$ cat src/rtl/shift_reg_ctrl_pkg.sv
// Shared state encoding and default geometry for the serial shift controller.
package shift_reg_ctrl_pkg;

    localparam int unsigned DEF_WIDTH = 8;
    localparam int unsigned DEF_DIV   = 2;

    typedef enum logic [1:0] {
        IDLE  = 2'd0,
        SHIFT = 2'd1,
        DONE  = 2'd2
    } state_t;

endpackage

$ cat src/rtl/shift_reg_ctrl_shift_reg.sv
// Parallel-load, serial-in shift register; shifts left with the new bit entering the LSB.
module shift_reg
    import shift_reg_ctrl_pkg::*;
#(
    parameter int unsigned WIDTH = DEF_WIDTH
) (
    input  logic             clk,
    input  logic             rst_n,
    input  logic             i_load,
    input  logic             i_shift,
    input  logic             i_ser,
    input  logic [WIDTH-1:0] i_data,
    output logic [WIDTH-1:0] o_q
);

    logic [WIDTH-1:0] r_q;

    // Load has priority over shift; both come from the controller FSM.
    always_ff @(posedge clk or negedge rst_n) begin
        if (!rst_n) begin
            r_q <= '0;
        end else if (i_load) begin
            r_q <= i_data;
        end else if (i_shift) begin
            r_q <= {r_q[WIDTH-2:0], i_ser};
        end
    end

    assign o_q = r_q;

endmodule

$ cat src/rtl/shift_reg_ctrl.sv
// Word-serial transceiver: loads a word, shifts it out MSB first while shifting
// ser_in in, then presents the received word until the consumer takes it.
module shift_reg_ctrl
    import shift_reg_ctrl_pkg::*;
#(
    parameter int unsigned WIDTH = DEF_WIDTH,
    parameter int unsigned DIV   = DEF_DIV
) (
    input  logic             clk,
    input  logic             rst_n,
    input  logic [WIDTH-1:0] data_in,
    input  logic             in_valid,
    output logic             in_ready,
    input  logic             ser_in,
    output logic             ser_out,
    output logic             bit_strobe,
    output logic [WIDTH-1:0] par_out,
    output logic             out_valid,
    input  logic             out_ready,
    input  logic             abort,
    output logic             busy
);

    localparam int unsigned BIT_W = $clog2(WIDTH + 1);
    localparam int unsigned DIV_W = (DIV > 1) ? $clog2(DIV) : 1;
    localparam logic [BIT_W-1:0] BIT_LAST = BIT_W'(WIDTH - 1);
    localparam logic [DIV_W-1:0] DIV_LAST = DIV_W'(DIV - 1);

    state_t           r_state;
    state_t           w_state_nxt;
    logic [BIT_W-1:0] r_bit_cnt;
    logic [BIT_W-1:0] w_bit_cnt_nxt;
    logic [DIV_W-1:0] r_div_cnt;
    logic [DIV_W-1:0] w_div_cnt_nxt;
    logic             w_load;
    logic             w_shift;
    logic [WIDTH-1:0] w_q;

    // State and counter registers.
    always_ff @(posedge clk or negedge rst_n) begin
        if (!rst_n) begin
            r_state   <= IDLE;
            r_bit_cnt <= '0;
            r_div_cnt <= '0;
        end else begin
            r_state   <= w_state_nxt;
            r_bit_cnt <= w_bit_cnt_nxt;
            r_div_cnt <= w_div_cnt_nxt;
        end
    end

    // Next-state, counter and shift-register control decode.
    always_comb begin
        w_state_nxt   = r_state;
        w_bit_cnt_nxt = r_bit_cnt;
        w_div_cnt_nxt = r_div_cnt;
        w_load        = 1'b0;
        w_shift       = 1'b0;
        unique case (r_state)
            IDLE: begin
                if (in_valid && !abort) begin
                    w_load        = 1'b1;
                    w_bit_cnt_nxt = '0;
                    w_div_cnt_nxt = '0;
                    w_state_nxt   = SHIFT;
                end
            end
            SHIFT: begin
                if (abort) begin
                    w_bit_cnt_nxt = '0;
                    w_div_cnt_nxt = '0;
                    w_state_nxt   = IDLE;
                end else if (r_div_cnt == DIV_LAST) begin
                    w_shift       = 1'b1;
                    w_div_cnt_nxt = '0;
                    w_bit_cnt_nxt = r_bit_cnt + BIT_W'(1);
                    if (r_bit_cnt == BIT_LAST) begin
                        w_state_nxt = DONE;
                    end
                end else begin
                    w_div_cnt_nxt = r_div_cnt + DIV_W'(1);
                end
            end
            DONE: begin
                // abort together with out_ready is just a return to IDLE
                if (abort || out_ready) begin
                    w_bit_cnt_nxt = '0;
                    w_div_cnt_nxt = '0;
                    w_state_nxt   = IDLE;
                end
            end
            default: begin
                w_state_nxt = IDLE;
            end
        endcase
    end

    shift_reg #(
        .WIDTH (WIDTH)
    ) u_shift_reg (
        .clk     (clk),
        .rst_n   (rst_n),
        .i_load  (w_load),
        .i_shift (w_shift),
        .i_ser   (ser_in),
        .i_data  (data_in),
        .o_q     (w_q)
    );

    // Status and data outputs decoded from registered state.
    assign in_ready   = (r_state == IDLE);
    assign busy       = (r_state == SHIFT);
    assign out_valid  = (r_state == DONE);
    assign ser_out    = busy & w_q[WIDTH-1];
    assign bit_strobe = w_shift;
    assign par_out    = out_valid ? w_q : '0;

endmodule

$ cat config.mk
export PLATFORM = ihp-sg13g2
export DESIGN_NAME = shift_reg_ctrl
export DESIGN_NICKNAME = d
export VERILOG_FILES = /design/src/rtl/shift_reg_ctrl_pkg.sv /design/src/rtl/shift_reg_ctrl_shift_reg.sv /design/src/rtl/shift_reg_ctrl.sv
export SDC_FILE = /design/constraint.sdc
export NUM_CORES = 1
export LEC_CHECK = 0
export ABC_AREA = 0
export BUFFER_PORTS_ARGS = -buffer_cell sg13g2_buf_2
export CAP_MARGIN = 20
export CORE_AREA = 20 20 83 86
export CTS_BUF_LIST = sg13g2_buf_4 sg13g2_buf_8 sg13g2_buf_16
export DETAILED_ROUTE_END_ITERATION = 6
export DIE_AREA = 0 0 103 106
export PLACE_DENSITY = 0.71
export SETUP_SLACK_MARGIN = 0.15
export SYNTH_ARGS = -nofsm -noshare
export SYNTH_HDL_FRONTEND = slang
export SYNTH_SLANG_ARGS = --single-unit
$ cat constraint.sdc
create_clock -name clk -period 3 [get_ports clk]
set_clock_uncertainty 0.2 [all_clocks]
set_input_delay 0.3 -clock clk [delete_from_list [all_inputs] [get_ports clk]]
set_output_delay 0.3 -clock clk [all_outputs]
set_load 0.005 [all_outputs]
$ cat ihp-sg13g2_excerpts/config.mk
# Some lines of ihp-sg13g2/config.mk
# The design's config.mk overrides what is set with ?=.
export DONT_USE_CELLS += \
sg13g2_lgcp_1 \
sg13g2_sighold \
sg13g2_slgcp_1 \
sg13g2_dfrbp_2
export IO_PLACER_V ?= Metal2
export IO_PLACER_H ?= Metal3
export CORE_MARGIN ?= 17.5
export PLACE_DENSITY ?= 0.65
export MIN_ROUTING_LAYER    ?= Metal2
export MAX_ROUTING_LAYER    ?= Metal5
$ cat ihp-sg13g2_excerpts/tech.lef
# Some lines of ihp-sg13g2/lef/sg13g2_tech.lef
LAYER Metal2
  TYPE ROUTING ;
  DIRECTION VERTICAL ;
  PITCH 0.48 ;
  WIDTH 0.20 ;
END Metal2
LAYER Metal3
  TYPE ROUTING ;
  DIRECTION HORIZONTAL ;
  PITCH 0.42 ;
  WIDTH 0.20 ;
END Metal3
LAYER Metal4
  TYPE ROUTING ;
  DIRECTION VERTICAL ;
  PITCH 0.48 ;
  WIDTH 0.20 ;
END Metal4
LAYER Metal5
  TYPE ROUTING ;
  DIRECTION HORIZONTAL ;
  PITCH 0.42 ;
  WIDTH 0.20 ;
END Metal5
# Some lines of ihp-sg13g2/lef/sg13g2_stdcell.lef
SITE CoreSite
  CLASS CORE ;
  SIZE 0.48 BY 3.78 ;
END CoreSite
$ cat ihp-sg13g2_excerpts/setRC.tcl
# Some lines of ihp-sg13g2/setRC.tcl
# kohm/um and pF/um, for estimates until the routed wires are extracted.
set_layer_rc -layer Metal2 -resistance 2.53519E-03 -capacitance 1.69121E-04
set_layer_rc -layer Metal3 -resistance 1.54329E-03 -capacitance 1.82832E-04
set_layer_rc -layer Metal4 -resistance 6.31424E-04 -capacitance 1.66454E-04
set_layer_rc -layer Metal5 -resistance 6.84051E-04 -capacitance 8.57431E-05
set_wire_rc -signal -resistance 2.07259E-03 -capacitance 1.73072E-04
set_wire_rc -clock -resistance 2.48603E-03 -capacitance 1.44812E-04
$ cat ihp-sg13g2_excerpts/cells.lib
/* Parts of the Liberty data used for synthesis and timing (excerpt, values as in the source). It
   holds, for a selection of cell families, the type with the most total area after synthesis. Some
   cells of the worst setup path after synthesis are included. Delay tables are given for some arcs
   of that path, cut to the rows and columns near its slews and loads. Everything else is left out.
   */
/* ihp-sg13g2/lib/sg13g2_stdcell_typ_1p20V_25C.lib */
library (sg13g2_stdcell_typ_1p20V_25C) {
  delay_model : table_lookup;
  capacitive_load_unit (1,pf);
  leakage_power_unit : "1pW";
  time_unit : "1ns";
  voltage_unit : "1V";
  nom_temperature : 25;
  nom_voltage : 1.2;
  operating_conditions (sg13g2_stdcell_typ_1p20V_25C) {
    process : 1;
    temperature : 25;
    voltage : 1.2;
  }
  lu_table_template (TIMING_DELAY_7x7ds1) {
    variable_1 : input_net_transition;
    variable_2 : total_output_net_capacitance;
  }
  cell (sg13g2_a22oi_1) {
    area : 10.8486;
    cell_leakage_power : 138.865;
    pin (Y) {
      direction : "output";
      function : "!((A1*A2)+(B1*B2))";
      max_capacitance : 0.3;
    }
    pin (A1) {
      direction : "input";
      capacitance : 0.00310361;
    }
    pin (A2) {
      direction : "input";
      capacitance : 0.00309569;
    }
    pin (B1) {
      direction : "input";
      capacitance : 0.00303787;
    }
    pin (B2) {
      direction : "input";
      capacitance : 0.00301539;
    }
  }
  cell (sg13g2_and2_1) {
    area : 9.072;
    cell_leakage_power : 137.61;
    pin (X) {
      direction : "output";
      function : "(A*B)";
      max_capacitance : 0.3;
    }
    pin (A) {
      direction : "input";
      capacitance : 0.00254256;
    }
    pin (B) {
      direction : "input";
      capacitance : 0.00253612;
    }
  }
  cell (sg13g2_buf_8) {
    area : 23.5872;
    pin (X) {
      direction : "output";
      function : "A";
      max_capacitance : 2.4;
      timing () {
        related_pin : "A";
        timing_sense : positive_unate;
        timing_type : combinational;
        cell_rise (TIMING_DELAY_7x7ds1) {
          index_1 ("0.174, 0.3294");
          index_2 ("0.001, 0.1872");
          values ( \
            "0.118276, 0.194256", \
            "0.153844, 0.234287" \
          );
        }
      }
    }
    pin (A) {
      direction : "input";
      capacitance : 0.00856578;
    }
  }
  cell (sg13g2_dfrbpq_1) {
    area : 48.9888;
    cell_leakage_power : 510.516;
    pin (Q) {
      direction : "output";
      function : "IQ";
      max_capacitance : 0.3;
      timing () {
        related_pin : "CLK";
        timing_sense : non_unate;
        timing_type : rising_edge;
        cell_fall (TIMING_DELAY_7x7ds1) {
          index_1 ("0.0186, 0.0966");
          index_2 ("0.001, 0.0234");
          values ( \
            "0.154285, 0.209118", \
            "0.191894, 0.246853" \
          );
        }
      }
    }
    pin (CLK) {
      direction : "input";
      capacitance : 0.00276968;
    }
    pin (D) {
      direction : "input";
      capacitance : 0.00141962;
    }
    pin (RESET_B) {
      direction : "input";
      capacitance : 0.00508666;
    }
    ff (IQ,IQN) {
      clear : "RESET_B'";
      clocked_on : "CLK";
      next_state : "D";
    }
  }
  cell (sg13g2_mux2_1) {
    area : 18.144;
    cell_leakage_power : 246.339;
    pin (X) {
      direction : "output";
      function : "(!S*A0)+(S*A1)";
      max_capacitance : 0.3;
    }
    pin (A0) {
      direction : "input";
      capacitance : 0.00278055;
    }
    pin (A1) {
      direction : "input";
      capacitance : 0.00288461;
    }
    pin (S) {
      direction : "input";
      capacitance : 0.00505031;
    }
  }
  cell (sg13g2_nand2b_2) {
    area : 14.5152;
    pin (Y) {
      direction : "output";
      function : "!(!A_N*B)";
      max_capacitance : 0.6;
      timing () {
        related_pin : "A_N";
        timing_sense : positive_unate;
        timing_type : combinational;
        cell_fall (TIMING_DELAY_7x7ds1) {
          index_1 ("0.0186, 0.0966");
          index_2 ("0.001, 0.0468, 0.078");
          values ( \
            "0.0842136, 0.188233, 0.254974", \
            "0.122387, 0.226631, 0.293458" \
          );
        }
      }
    }
    pin (A_N) {
      direction : "input";
      capacitance : 0.00219968;
    }
    pin (B) {
      direction : "input";
      capacitance : 0.00561566;
    }
  }
  cell (sg13g2_nor2_1) {
    area : 7.2576;
    cell_leakage_power : 82.9235;
    pin (Y) {
      direction : "output";
      function : "!(A+B)";
      max_capacitance : 0.3;
    }
    pin (A) {
      direction : "input";
      capacitance : 0.00304068;
    }
    pin (B) {
      direction : "input";
      capacitance : 0.00291906;
    }
  }
  cell (sg13g2_nor3_2) {
    area : 16.3296;
    pin (Y) {
      direction : "output";
      function : "!(A+B+C)";
      max_capacitance : 0.6;
      timing () {
        related_pin : "C";
        timing_sense : negative_unate;
        timing_type : combinational;
        cell_rise (TIMING_DELAY_7x7ds1) {
          index_1 ("0.0186, 0.0966");
          index_2 ("0.001, 0.0468");
          values ( \
            "0.0462979, 0.253526", \
            "0.0695274, 0.282839" \
          );
        }
      }
    }
    pin (A) {
      direction : "input";
      capacitance : 0.00575969;
    }
    pin (B) {
      direction : "input";
      capacitance : 0.0057518;
    }
    pin (C) {
      direction : "input";
      capacitance : 0.00557185;
    }
  }
}
Cells and area after synthesis, for the excerpt's cell types

Instances and area:

| cell             | number | area (µm²) |
|---|---|---|
| dfrbpq_1         | 15     | 734.8 |
| mux2_1           | 6      | 108.9 |
| a22oi_1          | 9      | 97.6 |
| and2_1           | 10     | 90.7 |
| nor2_1           | 11     | 79.8 |
| nor3_2           | 2      | 32.7 |
| buf_8            | 1      | 23.6 |
| nand2b_2         | 1      | 14.5 |
| other types (12) | 36     | 295.7 |
| total            | 91     | 1478.4 |

Worst setup path after synthesis, arc by arc

Ideal clock, no wire load.

Path kind: register -> output
Launch clock arrival: 0.0000 ns

Arcs:

| cell     | arc    | edges      | input transition (ns) | fanout | load capacitance (pF) | cell delay (ns) |
|---|---|---|---|---|---|---|
| dfrbpq_1 | CLK->Q | rise->fall | 0.0000                | 5      | 0.0164                | 0.1830 |
| nand2b_2 | A_N->Y | fall->fall | 0.0587                | 4      | 0.0139                | 0.1332 |
| nor3_2   | C->Y   | fall->rise | 0.0672                | 7      | 0.0324                | 0.2055 |
| buf_8    | A->X   | rise->rise | 0.2369                | 10     | 0.0329                | 0.1460 |

Data arrival time: 0.6677 ns
Required time: 2.5000 ns
Slack: 1.8323 ns

==> impl_metrics.env <==
export IMPL_status="complete, no violations"
export IMPL_syn_nets=105
export IMPL_drtIter0Drc=76
export IMPL_fin_nets=139
export IMPL_holdBufCountCts=0
export IMPL_place_ws_ns=1.47
export IMPL_route_metal4_wl_um=57
export IMPL_max_freq_mhz=663
export IMPL_critPathRequiredTime_ns=2.86
export IMPL_cts_root_buf="buf_4"
export IMPL_wl_mm=3.24
export IMPL_cap_violations=0
export IMPL_antenna_cells=0
export IMPL_path_clk_slew_ns=0.04
export IMPL_postRouteAntennaNets=0
export IMPL_worst_path_buf_inv=2
export IMPL_gp_congestion=0.565
export IMPL_die_area_sq_um=10900
export IMPL_crit_arrival_ns=1.37
export IMPL_coreArea_sq_um=3770
export IMPL_io_buffers=26
export IMPL_cts_sinks=15
export IMPL_wl_metal2_mm=1.57
export IMPL_synth_mux_area_frac=0.0736
export IMPL_cts_tree="built"
export IMPL_total_power_w=0.000526
export IMPL_yosysSeqAreaShare=0.497
export IMPL_peakVddDrop_uv=3330
export IMPL_setup_violations=0
export IMPL_syn_area_per_cell_sq_um=16.2
export IMPL_crit_path_top_delay_cell="dfrbpq_1"
export IMPL_syn_to_final_growth_pct=20.6
export IMPL_synth_area_leaders="dfrbpq_1 50%, mux2_1 7.4%, a22oi_1 6.6%"
export IMPL_die_width_um=103
export IMPL_combPwrFrac=0.129
export IMPL_crit_fanout=8
export IMPL_crit_chain="nand2b_2, nor3_2, buf_1, buf_1, mux2_1, mux2_1"
export IMPL_tightest_slew_ns=0.273
export IMPL_cts_resized=0
export IMPL_fin_setup_tns_ns=0
export IMPL_synth_comb_area_leader="simple AND/OR/NAND/NOR gates"
export IMPL_vias=743
export IMPL_drc_errors=0
export IMPL_worst_hold_path_type="input pin to flop"
export IMPL_routed_wl_metal3_mm=1.62
export IMPL_io_pins=27
export IMPL_clockPowerShare=0.210
export IMPL_numCtsBuffers=5
export IMPL_track_usage=0.0437
export IMPL_final_core_util=0.473
export IMPL_clk_latency_ns=0.18
export IMPL_period_needed_ns=1.51
export IMPL_die_height_um=106
export IMPL_cts_setup_buffers=0
export IMPL_num_tap_cells=0
export IMPL_drt_vias_per_instance=5.99
export IMPL_power_switching_w=0.000104
export IMPL_synth_seq_cells=15
export IMPL_syn_inst=91
export IMPL_max_slew_margin=0.891
export IMPL_synth_xor_area_frac=0
export IMPL_post_dp_cell_area_sq_um=1710
export IMPL_hpwl_mm=2.66
export IMPL_yosysWarnings=1
export IMPL_drv_fanout=0
export IMPL_synth_cell_types=20
export IMPL_crit_family="buffers and inverters"
export IMPL_grt_max_degree=9
export IMPL_synth_simple_gate_area_share=0.209
export IMPL_synth_area_sq_um=1480
export IMPL_rsz0062_at_grt="no"
export IMPL_synth_top_cell_area_share=0.497
export IMPL_antenna_found_initial=0
export IMPL_grt_pass1_wl_mm=4.99
export IMPL_setup_ws_ns=1.49
export IMPL_finalMaxSlewViolations=0
export IMPL_swShare=0.198
export IMPL_wire_per_inst_um=26.1
export IMPL_p_int_w=0.000421
export IMPL_leakage_nw=134
export IMPL_p_seq_frac=0.661
export IMPL_firstDrtPassIters=4
export IMPL_grt_pass1_vias=779
export IMPL_cpPeakStageDelay_ns=0.21
export IMPL_synth_top_cell_by_area="dfrbpq_1"
export IMPL_rows=16
export IMPL_fin_crit_sh=0.503
export IMPL_start_util=0.392
export IMPL_synth_compound_area_frac=0.154
export IMPL_cp_end_kind="flop"
export IMPL_finalHoldViolCount=0
export IMPL_drive_gt1_frac=0.274
export IMPL_start_kind="flop"
export IMPL_fin_area_sq_um=1780
export IMPL_clk_path_buf_depth=2
export IMPL_crit_type="flop to flop"
export IMPL_gr_total_overflow=0
export IMPL_h_tree_depth=2
export IMPL_power_density_nw_per_um2=295
[kinds of logic after synthesis]
family,Yosys count
flops,15
buf+inv,14
mux,6
compound gates,22
simple gates,34
[power by group through the flow]
stage	sequential, W	combinational, W	clock [W]
final	0.000347	0.0000676	0.000110
after global routing	0.000350	0.0000766	0.000123
after global placement	0.000347	0.0000655	0
after CTS	0.000348	0.0000682	0.000113
after floorplan	0.000342	0.0000472	0
after detailed placement	0.000350	0.0000679	0
[registers in the layout, indices dropped and copies added (netlist names)]
signal,cells
u_shift_reg.o_q,8
r_div_cnt,1
r_bit_cnt,4
r_state,2
[stage by stage]
| step | hold slack, ns | instances |
|---|---|---|
| after floorplan | 0.0867 | 91 |
| after global placement | 0.106 | 118 |
| after detailed placement | 0.107 | 118 |
| after CTS | 0.101 | 124 |
| after global routing | 0.109 | 124 |
| final | 0.107 | 124 |
[layout make-up]
type | count | area (sq um)
sequential | 15 | 735
clock buffer | 5 | 72.6
inverter | 11 | 59.9
fill | 221 | 1990
clock inverter | 1 | 5.44
multi-input combinational | 62 | 646
timing repair buffer | 30 | 265
[placed cells by master (no fill, tap or decap), types with 2 or more instances in the layout]
cell type  synthesis  routed
nor2_1            11      11
a21o_1             2       2
nand2b_1           2       2
inv_1             11      12
buf_2              0      26
buf_1              2       4
dfrbpq_1          15      15
nand2_1            3       3
nor3_2             2       2
nor2b_1            2       2
a22oi_1            9       9
mux2_1             6       6
and2_1            10      10
o21ai_1            7       7
a21oi_1            3       3
buf_4              0       5
[final timing paths]
kind | cells after the start | slack (ns) | start | to
max | 6 | 1.49 | r_state[1] | u_shift_reg.o_q[3]
min | 3 | 0.11 | data_in[7] | u_shift_reg.o_q[7]
max reg2reg | 6 | 1.49 | r_state[1] | u_shift_reg.o_q[3]
min reg2reg | 2 | 0.12 | u_shift_reg.o_q[6] | u_shift_reg.o_q[6]
max in group asynchronous | 2 | 2.13 | rst_n | u_shift_reg.o_q[3]
min in group asynchronous | 1 | 0.17 | rst_n | r_bit_cnt[0]
[synth_stat cells]
master,count
a21o_1,2
a21oi_1,3
a221oi_1,1
a22oi_1,9
and2_1,10
buf_1,2
buf_8,1
dfrbpq_1,15
inv_1,11
mux2_1,6
nand2_1,3
nand2b_1,2
nand2b_2,1
nand3_1,1
nand3b_1,1
nand4_1,1
nor2_1,11
nor2b_1,2
nor3_2,2
o21ai_1,7
[per-layer routing]
metal | up-vias | share of wire | track usage
Metal1 | 386 | - | -
Metal2 | 341 | 0.48 | 0.101
Metal3 | 16 | 0.50 | 0.0774
Metal4 | 0 | 0.018 | 0
Metal5 | - | 0 | 0
[worst min-delay path, cell delays in order]
cell and delay (ns):
buf_2 0.06, nor2_1 0.06, a221oi_1 0.04
(Power assumes the default switching activity.)
